File: config.mk
export PLATFORM = asap7
export DESIGN_NAME = instr_fetch
export DESIGN_NICKNAME = d
export VERILOG_FILES = /design/src/rtl/instr_fetch.sv
export SDC_FILE = /design/constraint.sdc
export NUM_CORES = 1
export LEC_CHECK = 0
export ABC_CLOCK_PERIOD_IN_PS = 480
export BUFFER_PORTS_ARGS = -buffer_cell BUFx4_ASAP7_75t_R
export CAP_MARGIN = 20
export CORE_MARGIN = 1
export CORE_UTILIZATION = 55
export CORNER = BC
export DETAILED_ROUTE_END_ITERATION = 6
export GPL_TIMING_DRIVEN = 0
export HOLD_SLACK_MARGIN = 8.0
export PLACE_DENSITY = 0.79
export SYNTH_ARGS = -nofsm -noshare
export SYNTH_HDL_FRONTEND = slang
export SYNTH_SLANG_ARGS = --single-unit
File: constraint.sdc
# times in ps, capacitances in fF
create_clock -name clk -period 480 [get_ports clk]
set_input_delay 96 -clock clk [delete_from_list [all_inputs] [get_ports clk]]
set_output_delay 96 -clock clk [all_outputs]
set_load 10 [all_outputs]
File: src/rtl/instr_fetch.sv
// Fetch stage: owns the PC, registers the ROM word for decode, and applies
// redirect / illegal-op / interrupt / out-of-range vectoring.
module instr_fetch #(
  parameter logic [31:0] RESET_ADDR = 32'd0,
  parameter logic [31:0] ILLOP_ADDR = 32'd4,
  parameter logic [31:0] XADR_ADDR  = 32'd8,
  parameter int          IMEM_WORDS = 128
) (
  input  logic        clk,
  input  logic        rst_n,
  output logic [31:0] pc_o,
  input  logic [31:0] id_i,
  output logic        if_valid_o,
  input  logic        if_ready_i,
  output logic [31:0] if_instr_o,
  output logic [31:0] if_pc_o,
  output logic [31:0] if_pc_plus4_o,
  input  logic        redirect_i,
  input  logic [31:0] redirect_addr_i,
  input  logic        illop_i,
  input  logic        irq_i,
  output logic [31:0] xp_o,
  output logic        xp_valid_o
);

  logic [31:0] pc_q, pc_d;
  logic        if_valid_q, if_valid_d;
  logic [31:0] if_instr_q, if_instr_d;
  logic [31:0] if_pc_q, if_pc_d;
  logic [31:0] if_pc_plus4_q, if_pc_plus4_d;
  logic [31:0] xp_q, xp_d;
  logic        xp_valid_q, xp_valid_d;
  logic        irq_pend_q, irq_pend_d;

  logic [31:0] target;
  logic        irq_take;
  logic        out_of_range;

  assign target       = redirect_addr_i & ~32'd3;
  assign irq_take     = irq_pend_q | irq_i;
  assign out_of_range = (pc_q >> 2) >= 32'(IMEM_WORDS);

  always_comb begin
    pc_d          = pc_q;
    if_valid_d    = if_valid_q;
    if_instr_d    = if_instr_q;
    if_pc_d       = if_pc_q;
    if_pc_plus4_d = if_pc_plus4_q;
    xp_d          = xp_q;
    xp_valid_d    = 1'b0;
    irq_pend_d    = irq_pend_q | irq_i;

    if (illop_i && if_valid_q) begin
      // Illegal op wins; any pending interrupt waits for the following cycle.
      pc_d       = ILLOP_ADDR;
      if_valid_d = 1'b0;
      xp_d       = if_pc_q + 32'd4;
      xp_valid_d = 1'b1;
    end else if (irq_take) begin
      pc_d       = XADR_ADDR;
      if_valid_d = 1'b0;
      xp_valid_d = 1'b1;
      irq_pend_d = 1'b0;
      if (redirect_i)      xp_d = target + 32'd4;
      else if (if_valid_q) xp_d = if_pc_q + 32'd4;
      else                 xp_d = pc_q + 32'd4;
    end else if (redirect_i) begin
      pc_d       = target;
      if_valid_d = 1'b0;
    end else if (out_of_range) begin
      pc_d       = ILLOP_ADDR;
      if_valid_d = 1'b0;
      xp_d       = pc_q + 32'd4;
      xp_valid_d = 1'b1;
    end else if (!if_valid_q || if_ready_i) begin
      if_instr_d    = id_i;
      if_pc_d       = pc_q;
      if_pc_plus4_d = pc_q + 32'd4;
      if_valid_d    = 1'b1;
      pc_d          = pc_q + 32'd4;
    end
  end

  always_ff @(posedge clk or negedge rst_n) begin
    if (!rst_n) begin
      pc_q          <= RESET_ADDR;
      if_valid_q    <= 1'b0;
      if_instr_q    <= '0;
      if_pc_q       <= '0;
      if_pc_plus4_q <= '0;
      xp_q          <= '0;
      xp_valid_q    <= 1'b0;
      irq_pend_q    <= 1'b0;
    end else begin
      pc_q          <= pc_d;
      if_valid_q    <= if_valid_d;
      if_instr_q    <= if_instr_d;
      if_pc_q       <= if_pc_d;
      if_pc_plus4_q <= if_pc_plus4_d;
      xp_q          <= xp_d;
      xp_valid_q    <= xp_valid_d;
      irq_pend_q    <= irq_pend_d;
    end
  end

  assign pc_o          = pc_q;
  assign if_valid_o    = if_valid_q;
  assign if_instr_o    = if_instr_q;
  assign if_pc_o       = if_pc_q;
  assign if_pc_plus4_o = if_pc_plus4_q;
  assign xp_o          = xp_q;
  assign xp_valid_o    = xp_valid_q;

endmodule

==> out/qor.csv, run 1 <==
stage;metric;value;unit
finish;commonest non-fill, non-tap cell in the layout;BUFx4;
power_and_ir_drop;VDD IR max;5370;uV
clocking;CTS tree;built;
critical_path;internal reg-to-reg setup slack;199;ps
logic_synthesis;post-synthesis cell area;132;sq um
global_routing;first-pass GRT wire length;5150;microns
timing;TNS Setup;0;ps
timing;Slew @ Worst Pin;157;ps
logic_synthesis;Synth warnings;1;
timing;post-route clock period utilization;0.625;
logic_synthesis;Async SR Flop Fraction;1.00;
global_routing;largest net degree at the start of global routing;58;
route;Vias/cell;7.15;
die;# IOs;232;
die;num rows;57;
finish;share of layout cells above drive strength 1;0.415;
clocking;CTS Root Cell;BUFx4;
finish;commonest non-fill, non-tap cells in the layout;220 x BUFx4, 165 x INVx1, 155 x DFFASRHQNx1, 155 x TIEHIx1, 139 x AND2x2;
route;Pre-antenna DRT Iters;4;
place;Post-DP HPWL;2740;microns
critical_path;maximum fanout along the worst path;10;
worst_hold_path;Min-Delay Path Class;in -> async;
finish;Antenna diodes;0;
die;die extent in x;17.5;microns
flow_run;MaxCap Viol Count;0;
logic_synthesis;Synth Register Bits;155;
route;WL/cell;2.30;microns
logic_synthesis;Post-synth top flop;DFFASRHQNx1;
clocking;postcts setup bufs;0;
clocking;Clk Latency, worst-skew pair;64;ps
power_and_ir_drop;Lkg Pwr;94.5;nW
logic_synthesis;Post-Syn Instances;967;
clocking;Reg clk slew, reported paths;14;ps
route;DRC;0;
global_routing;vias in the first global route;9564;
timing;clock period minus worst slack;300;ps
timing;final setup fails;0;
finish;Total Nets Final;1438;
critical_path;crit end category;primary output;
clocking;TritonCTS Buffers;17;
critical_path;Setup CP Type;reg -> out;
timing;Final Max Tran Viols;0;
global_routing;Tot GR Track Use;0.134;
critical_path;Most common cell on crit path;BUFx2;
power_and_ir_drop;cell area power density;9310;nW/um^2
finish;area added between synthesis and finish;30.0;%
route;final WL;3430;microns
route;Vias;10681;
critical_path;cells along the critical path;BUFx2 -> INVx2 -> BUFx2 -> BUFx4;
outcome;status;completed;
critical_path;Worst setup SP type;register;
die;Die ar.;307;sq um
timing;Max-slew headroom;0.511;
die;starting density of the core;0.557;
route;antenna violation net count after detailed routing;0;
critical_path;CP arrival;204;ps
critical_path;Max stage delay on crit path;41;ps
logic_synthesis;number of library cell types mapped by synthesis;43;
clocking;H-tree depth;4;
critical_path;worst path required time;384;ps
timing;worst clock skew;4.51;ps
clocking;number of buffers inserted by hold repair at cts;0;
route;1st-iter DRT viols;279;
power_and_ir_drop;Overall Power;1.60;mW
clocking;cts repair resizes;0;
critical_path;crit path max-delay cell type;DFFASRHQNx1;
place;number of port buffers;219;
timing;hold_ws;39.2;ps
clocking;Clock Tree Buf Depth;2;
global_routing;grt ovf;0;
place;Placer Congestion;0.656;
logic_synthesis;Avg Synthesized Cell Area;0.137;sq um
die;die height;17.5;microns
timing;RSZ-0062 raised after global routing;false;
finish;Fillers;1297;
clocking;clk sinks;155;
die;core area;238;sq um
logic_synthesis;Seq/Total Area, Yosys;0.444;
timing;max frequency;3.33;GHz
timing;Hold Vio Cnt, Final;0;
-- registers in the layout (all words and copies together) (netlist names) --
name,count
if_instr_o,32
if_pc_o,30
if_pc_plus4_o,30
pc_o,30
xp_o,30
if_valid_o,1
irq_pend_q,1
xp_valid_o,1
-- critical path: cells and delay by family (launching register included) --
kind / cells / cell delay (ps)
buffers and inverters: 4 / 95
DFF: 1 / 41
-- cell usage after synthesis (10+ instances only) --
cell type	count	area share
AOI21x1	11	0.0097
AND2x2	139	0.092
OAI21x1	19	0.017
DFFASRHQNx1	155	0.44
NOR2x1	11	0.0073
AND3x1	32	0.021
OA211x2	17	0.015
AO32x1	10	0.0088
OR2x2	15	0.0099
OA21x2	24	0.018
AO221x1	14	0.015
INVx1	165	0.054
AND4x1	21	0.016
OR4x1	18	0.014
NAND2x1	27	0.018
XOR2x2	14	0.017
BUFx2	38	0.021
OR3x1	40	0.026
XNOR2x2	36	0.044
AO21x1	85	0.056
-- area by class of cell --
cell class,instances,area (sq um),area share
repair buffers,221,23.0,0.133
clock inverters,13,2.80,0.0163
plain buffers,53,4.46,0.0259
flip-flops and latches,155,58.8,0.341
clock buffers,18,3.60,0.0209
multi-input cells,590,61.8,0.359
tie cells,163,7.13,0.0414
inverters,167,7.33,0.0426
well taps,114,3.32,0.0193
-- path summary, 6_finish.rpt --
check	startpoint	endpoint	cells past startpoint
max	if_valid_o$_DFFE_PN0P_	if_valid_o	4
min	rst_n	pc_o[26]$_DFFE_PN0P_	1
max reg2reg	pc_o[9]$_DFFE_PN0P_	if_instr_o[24]$_DFFE_PN0P_	9
min reg2reg	xp_o[15]$_DFFE_PN0P_	xp_o[15]$_DFFE_PN0P_	1
max in group asynchronous	rst_n	if_instr_o[4]$_DFFE_PN0P_	2
min in group clk	xp_o[15]$_DFFE_PN0P_	xp_o[15]$_DFFE_PN0P_	1
-- per-layer routing --
metal  share of wire  global-route usage  wire length (microns)
M2              0.33               0.310                   1150
M3              0.48               0.272                   1650
M5             0.049              0.0377                    167
M7                 0                   0                      0
M4              0.13              0.0386                    459
M6                 0                   0                      0
-- through the flow --
stage          cell area [sq um]  worst slack (ps)  utilization  instances
2_1_floorplan                140               190            -       1128
3_3_place_gp                 165               156        0.695       1461
3_5_place_dp                 166               156        0.698       1463
4_1_cts                      172               182        0.725       1494
5_1_grt                      172               175        0.725       1494
6_report                     172               180        0.725       1494
-- cell families after synthesis --
logic type	share of synthesized area
flip-flops	0.444
AO/OA/AOI/OAI	0.175
buffers and inverters	0.0890
XOR/XNOR	0.0658
AND/OR/NAND/NOR	0.226
other	0.000660
-- where the power goes --
part	switching [mW]	total, mW	internal [mW]
Combinational	0.422	0.667	0.245
Sequential	0.0371	0.479	0.442
Clock	0.223	0.458	0.234
Note: power is estimated with default switching activity, not from simulation.
==> run 2: changes to the inputs <==
--- a/config.mk
+++ b/config.mk
@@ -5,7 +5,8 @@
 export SDC_FILE = /design/constraint.sdc
 export NUM_CORES = 1
 export LEC_CHECK = 0
-export ABC_CLOCK_PERIOD_IN_PS = 480
+export ABC_AREA = 1
+export ABC_CLOCK_PERIOD_IN_PS = 300
 export BUFFER_PORTS_ARGS = -buffer_cell BUFx4_ASAP7_75t_R
 export CAP_MARGIN = 20
 export CORE_MARGIN = 1
@@ -14,7 +15,7 @@
 export DETAILED_ROUTE_END_ITERATION = 6
 export GPL_TIMING_DRIVEN = 0
 export HOLD_SLACK_MARGIN = 8.0
-export PLACE_DENSITY = 0.79
+export PLACE_DENSITY = 0.77
 export SYNTH_ARGS = -nofsm -noshare
 export SYNTH_HDL_FRONTEND = slang
 export SYNTH_SLANG_ARGS = --single-unit
==> constraint.sdc (replaced) <==
# times in ps, capacitances in fF
create_clock -name clk -period 300 [get_ports clk]
set_input_delay 60 -clock clk [delete_from_list [all_inputs] [get_ports clk]]
set_output_delay 60 -clock clk [all_outputs]
set_load 10 [all_outputs]
==> run 2 against run 1 <==
Final cell count increased by 19%. Sequential cell count unchanged. Critical endpoint unchanged. Critical path type unchanged. Synthesized area increased by 18%.
==> out/qor.csv, run 2 <==
stage;metric;value;unit;change
outcome;status;completed;;
clocking;Reg clk slew, reported paths;14;ps;about the same
logic_synthesis;Post-Syn Instances;1234;;+28%
place;pre-CTS WS;33.5;ps;-122 ps
timing;clock period minus worst slack;274;ps;
clocking;postcts setup bufs;0;;unchanged
timing;Max-slew headroom;0.587;;+0.0759
route;antenna violation net count after detailed routing;0;;unchanged
finish;Finished Layout Cells;1771;;+19%
clocking;CTS Root Cell;BUFx4;;
logic_synthesis;Synth warnings;1;;unchanged
global_routing;first-pass GRT wire length;6150;microns;+19%
global_routing;grt ovf;0;;unchanged
logic_synthesis;Synth area leader;DFFASRHQNx1;;
clocking;H-tree depth;4;;unchanged
finish;Fillers;1535;;+18%
die;num rows;62;;+8.8%
finish;max reg flops;32;;unchanged
timing;Hold Vio Cnt, Final;0;;unchanged
critical_path;Setup CP Type;reg -> out;;
place;number of port buffers;217;;-0.91%
clocking;cts repair resizes;0;;unchanged
die;die height;18.9;microns;+7.6%
route;Vias;12436;;+16%
timing;final setup fails;0;;unchanged
logic_synthesis;Synth Register Bits;155;;unchanged
logic_synthesis;Post-synth top flop;DFFASRHQNx1;;
die;# IOs;232;;unchanged
place;placed cells;1738;;+19%
die;starting density of the core;0.556;;-0.00150
die;core area;281;sq um;+18%
clocking;TritonCTS Buffers;17;;unchanged
critical_path;crit end category;primary output;;
finish;Total Nets Final;1704;;+18%
logic_synthesis;most frequent cells after synthesis;206 x INVx1, 161 x NOR2x1, 155 x DFFASRHQNx1;;
finish;commonest non-fill, non-tap cells in the layout;218 x BUFx4, 206 x INVx1, 161 x NOR2x1;;
critical_path;worst path required time;240;ps;-144 ps
worst_hold_path;Min-Delay Path Class;in -> async;;
logic_synthesis;synth top area cells;DFFASRHQNx1 38%, NOR2x1 9.0%, NAND2x1 6.8%;;
timing;worst clock skew;4.12;ps;-0.398 ps
timing;Slew @ Worst Pin;132;ps;-24.3 ps
route;WL/cell;2.33;microns;+1.3%
route;Vias/cell;7.02;;-1.8%
global_routing;vias in the first global route;11318;;+18%
timing;hold_ws;13.6;ps;-25.6 ps
timing;RSZ-0062 raised after global routing;false;;
clocking;Clk Latency, worst-skew pair;66;ps;+2 ps
clocking;clk sinks;155;;unchanged
critical_path;Reg2Reg Launch Point;if_valid_o$_DFFE_PN0P_;;
logic_synthesis;Synth top area share;0.376;;-0.0675
place;Post-DP HPWL;3350;microns;+22%
logic_synthesis;Seq/Total Area, Yosys;0.376;;-0.0675
timing;TNS Setup;0;ps;unchanged
finish;area added between synthesis and finish;25.4;%;
finish;share of layout cells above drive strength 1;0.296;;-0.120
route;Pre-antenna DRT Iters;4;;unchanged
power_and_ir_drop;Lkg Pwr;104;nW;+9.6%
timing;Final WS setup;25.8;ps;-154 ps
power_and_ir_drop;cell area power density;12300;nW/um^2;+32%
logic_synthesis;number of library cell types mapped by synthesis;40;;-7.0%
logic_synthesis;most frequent cell after synthesis;INVx1;;
finish;Register Area;58.8;sq um;unchanged
logic_synthesis;Avg Synthesized Cell Area;0.127;sq um;-7.6%
logic_synthesis;Async SR Flop Fraction;1.00;;unchanged
finish;multi-input logic area;83.2;sq um;+35%
power_and_ir_drop;VDD IR max;7930;uV;+48%
critical_path;Crit. Startpoint;if_valid_o$_DFFE_PN0P_;;
place;Placer Congestion;0.620;;-5.5%
route;final WL;4120;microns;+20%
critical_path;maximum fanout along the worst path;10;;unchanged
critical_path;CP arrival;214;ps;+10 ps
finish;utilization after layout;0.697;;-0.0274
timing;post-route clock period utilization;0.914;;
flow_run;MaxCap Viol Count;0;;unchanged
finish;Antenna diodes;0;;unchanged
timing;Final Max Tran Viols;0;;unchanged
global_routing;Tot GR Track Use;0.139;;+0.00526
clocking;CTS tree;built;;
global_routing;largest net degree at the start of global routing;59;;+1.7%
clocking;Clock Tree Buf Depth;2;;unchanged
timing;max frequency;3.65;GHz;
finish;commonest non-fill, non-tap cell in the layout;BUFx4;;
power_and_ir_drop;Overall Power;2.41;mW;+50%
die;die extent in x;18.9;microns;+7.6%
finish;post-route cell area;196;sq um;+14%
logic_synthesis;post-synthesis cell area;156;sq um;+18%
place;DP Area;190;sq um;+14%
route;1st-iter DRT viols;272;;-2.5%
die;Die ar.;356;sq um;+16%
route;DRC;0;;unchanged
critical_path;Worst setup SP type;register;;
-- run 2: final cells by class --
class	instances	area share
repair buffers	220	0.117
flip-flops and latches	155	0.300
inverters	214	0.0484
plain buffers	52	0.0240
multi-input cells	811	0.425
clock buffers	19	0.0193
well taps	124	0.0184
clock inverters	13	0.0125
tie cells	163	0.0364
-- run 2: critical path, cell delays in order (launching register included) --
cell and delay [ps]:
DFFASRHQNx1 59, INVx1 21, BUFx2 32, BUFx4 34
-- run 2: metal layers --
layer | track usage | wire length (microns) | share of wire | up-vias
M1 | - | - | - | 4537
M2 | 0.316 | 1380 | 0.34 | 6739
M3 | 0.274 | 1950 | 0.47 | 974
M4 | 0.0422 | 562 | 0.14 | 180
M5 | 0.0538 | 221 | 0.054 | 4
M6 | 0 | 0 | 0 | 2
M7 | 0 | 0 | 0 | -
-- run 2: final timing paths --
check / cells past startpoint / slack, ps / to
worst max-delay path: 3 / 26 / if_valid_o
worst min-delay path: 2 / 14 / if_instr_o[6]$_DFFE_PN0P_
worst max register to register: 8 / 39 / xp_o[8]$_DFFE_PN0P_
worst min register to register: 1 / 39 / xp_o[8]$_DFFE_PN0P_
max in group asynchronous: 3 / 183 / if_pc_o[16]$_DFFE_PN0P_
min in group clk: 2 / 14 / pc_o[30]$_DFFE_PN0P_
-- run 2: where the power goes --
| part | switching [mW] | internal (mW) |
|---|---|---|
| logic | 0.618 | 0.326 |
| clock network | 0.362 | 0.390 |
| registers | 0.0489 | 0.661 |
-- run 2: cells by family (layout without fill, tap and decap cells) --
group           Yosys count  in the layout  share of synthesized area
compound gates          243            243                      0.175
xor+xnor                 33             33                     0.0339
buf+inv                 266            518                     0.0909
flops                   155            155                      0.376
other cells               2            163                   0.000560
simple gates            535            535                      0.324
-- run 2: what timing repair did --
| item | in CTS | in global routing |
|---|---|---|
| hold buffers | 1 | 0 |
| hold endpoints to repair | 2 | 0 |
| setup endpoints to repair | 0 | 0 |
==> run 3: changes to the inputs <==
--- a/config.mk
+++ b/config.mk
@@ -6,7 +6,7 @@
 export NUM_CORES = 1
 export LEC_CHECK = 0
 export ABC_AREA = 1
-export ABC_CLOCK_PERIOD_IN_PS = 300
+export ABC_CLOCK_PERIOD_IN_PS = 325
 export BUFFER_PORTS_ARGS = -buffer_cell BUFx4_ASAP7_75t_R
 export CAP_MARGIN = 20
 export CORE_MARGIN = 1
@@ -14,7 +14,6 @@
 export CORNER = BC
 export DETAILED_ROUTE_END_ITERATION = 6
 export GPL_TIMING_DRIVEN = 0
-export HOLD_SLACK_MARGIN = 8.0
 export PLACE_DENSITY = 0.77
 export SYNTH_ARGS = -nofsm -noshare
 export SYNTH_HDL_FRONTEND = slang
==> constraint.sdc (replaced) <==
# times in ps, capacitances in fF
create_clock -name clk -period 325 [get_ports clk]
set_input_delay 65 -clock clk [delete_from_list [all_inputs] [get_ports clk]]
set_output_delay 65 -clock clk [all_outputs]
set_load 10 [all_outputs]
==> run 3 against run 2 <==
Combinational power fell by 7.6%. Clock skew barely moved. Via count fell by 0.38%. Core utilization barely moved. Die area did not move. Final area barely moved. Critical path type unchanged. Critical endpoint unchanged. Largest power group unchanged.
==> out/qor.csv, run 3 (synthesis gave the netlist of run 2 again) <==
stage;metric;value;unit;change
timing;final setup fails;0;;unchanged
route;antenna violation net count after detailed routing;0;;unchanged
finish;Total Nets Final;1703;;-0.059%
global_routing;grt ovf;0;;unchanged
critical_path;cells along the critical path;INVx1 -> BUFx2 -> BUFx4;;
clocking;CTS Root Cell;BUFx4;;
finish;Antenna diodes;0;;unchanged
die;starting density of the core;0.556;;unchanged
die;# IOs;232;;unchanged
power_and_ir_drop;internal power;1.27;mW;-7.7%
finish;commonest non-fill, non-tap cell in the layout;BUFx4;;
critical_path;internal reg-to-reg setup slack;63;ps;+24 ps
timing;hold_ws;6.86;ps;-6.72 ps
critical_path;reg2reg path depth;8;;unchanged
critical_path;crit path max-delay cell type;DFFASRHQNx1;;
global_routing;Tot GR Track Use;0.139;;about the same
critical_path;Max stage delay on crit path;60;ps;about the same
die;core area;281;sq um;unchanged
timing;Final WS setup;44.8;ps;+19.0 ps
place;Post-DP HPWL;3350;microns;unchanged
worst_hold_path;Min-Delay Path Class;in -> async;;
clocking;cts repair resizes;0;;unchanged
route;WL/cell;2.33;microns;+0.28%
timing;post-route clock period utilization;0.862;;
clocking;clk sinks;155;;unchanged
finish;commonest non-fill, non-tap cells in the layout;218 x BUFx4, 206 x INVx1, 161 x NOR2x1;;
global_routing;first-pass GRT wire length;6140;microns;about the same
place;pre-CTS WS;53.5;ps;+20.0 ps
power_and_ir_drop;Flop pwr share;0.295;;about the same
power_and_ir_drop;cell area power density;11300;nW/um^2;-7.6%
critical_path;worst path required time;260;ps;+20 ps
clocking;Clock Tree Buf Depth;2;;unchanged
route;Pre-antenna DRT Iters;4;;unchanged
place;number of port buffers;217;;unchanged
die;Die ar.;356;sq um;unchanged
route;1st-iter DRT viols;303;;+11%
clocking;Reg clk slew, reported paths;14;ps;about the same
clocking;CTS tree;built;;
clocking;number of buffers inserted by hold repair at cts;0;;-1
critical_path;crit end category;primary output;;
critical_path;R2R Path End;xp_o[8]$_DFFE_PN0P_;;
route;DRC;0;;unchanged
power_and_ir_drop;sw frac;0.428;;about the same
critical_path;Reg2Reg Launch Point;if_valid_o$_DFFE_PN0P_;;
critical_path;maximum fanout along the worst path;10;;unchanged
power_and_ir_drop;VDD IR max;7310;uV;-7.7%
timing;Max-slew headroom;0.583;;-0.00412
timing;Final Max Tran Viols;0;;unchanged
die;num rows;62;;unchanged
die;die extent in x;18.9;microns;unchanged
clocking;H-tree depth;4;;unchanged
power_and_ir_drop;Lkg Pwr;104;nW;about the same
timing;worst clock skew;4.16;ps;+0.0472 ps
route;Vias;12389;;-0.38%
place;Placer Congestion;0.620;;unchanged
power_and_ir_drop;Sw Pwr;950;uW;-7.6%
finish;area added between synthesis and finish;25.4;%;about the same
finish;share of layout cells above drive strength 1;0.295;;-0.000428
global_routing;largest net degree at the start of global routing;59;;unchanged
critical_path;Setup CP Type;reg -> out;;
clocking;Clk Latency, worst-skew pair;65;ps;about the same
power_and_ir_drop;Comb pwr share;0.392;;about the same
global_routing;vias in the first global route;11315;;-0.027%
finish;Register Area;58.8;sq um;unchanged
critical_path;CP arrival;215;ps;about the same
route;final WL;4130;microns;+0.22%
timing;Slew @ Worst Pin;134;ps;+1.32 ps
timing;TNS Setup;0;ps;unchanged
flow_run;MaxCap Viol Count;0;;unchanged
timing;Hold Vio Cnt, Final;0;;unchanged
timing;clock period minus worst slack;280;ps;
clocking;postcts setup bufs;0;;unchanged
power_and_ir_drop;clock power share;0.313;;about the same
outcome;status;completed;;
finish;Fillers;1536;;+0.065%
finish;max reg flops;32;;unchanged
critical_path;Worst setup SP type;register;;
timing;max frequency;3.57;GHz;
die;die height;18.9;microns;unchanged
timing;RSZ-0062 raised after global routing;false;;
finish;multi-input logic area;83.2;sq um;unchanged
route;Vias/cell;7.00;;-0.32%
clocking;TritonCTS Buffers;17;;unchanged
## run 3: cell count changes in the layout (fill, tap and decap cells not counted)
cell / change
BUFx2: -1
## run 3: cell type report
class / instances / area share
Clock inverter: 13 / 0.0125
Buffer: 52 / 0.0240
Tap cell: 124 / 0.0185
Sequential cell: 155 / 0.300
Clock buffer: 19 / 0.0193
Multi-Input combinational cell: 811 / 0.425
Timing Repair Buffer: 219 / 0.116
Tie cell: 163 / 0.0364
Inverter: 214 / 0.0484
## run 3: worst max-delay path: cells and delay by family (launching register included)
kind,cells,cell delay (ps)
buffers and inverters,3,88
flip-flops,1,60
## run 3: metrics by stage
step	cells	utilization	total power, mW	area [sq um]
2_1_floorplan	1395	-	1.28	163
3_3_place_gp	1736	0.673	1.53	189
3_5_place_dp	1738	0.675	1.53	190
4_1_cts	1770	0.697	2.22	196
5_1_grt	1770	0.697	2.27	196
6_report	1770	0.697	2.22	196
## run 3: power by group through the flow
stage | logic (mW) | registers, mW | clock network [mW]
final | 0.872 | 0.655 | 0.694
after global routing | 0.894 | 0.658 | 0.722
after CTS | 0.871 | 0.655 | 0.697
after detailed placement | 0.868 | 0.667 | 0
after global placement | 0.861 | 0.667 | 0
after floorplan | 0.617 | 0.661 | 0
## run 3: worst max path at each step
stage,startpoint,endpoint,slack (ps),depth (start not counted)
CTS,if_valid_o$_DFFE_PN0P_,if_valid_o,43,3
global route,if_valid_o$_DFFE_PN0P_,if_valid_o,38,3
global placement,irq_i,if_pc_o[25]$_DFFE_PN0P_,55,10
floorplan,illop_i,if_pc_o[17]$_DFFE_PN0P_,88,10
finish,if_valid_o$_DFFE_PN0P_,if_valid_o,45,3
detailed placement,irq_i,if_pc_o[25]$_DFFE_PN0P_,53,10
## run 3: layer usage
layer  GRT usage  wire length (microns)  vias up
M3         0.274                   1960      954
M2         0.315                   1400     6710
M4        0.0422                    553      184
M5        0.0538                    219        4
M7             0                      0        -
M1             -                      -     4535
M6             0                      0        2
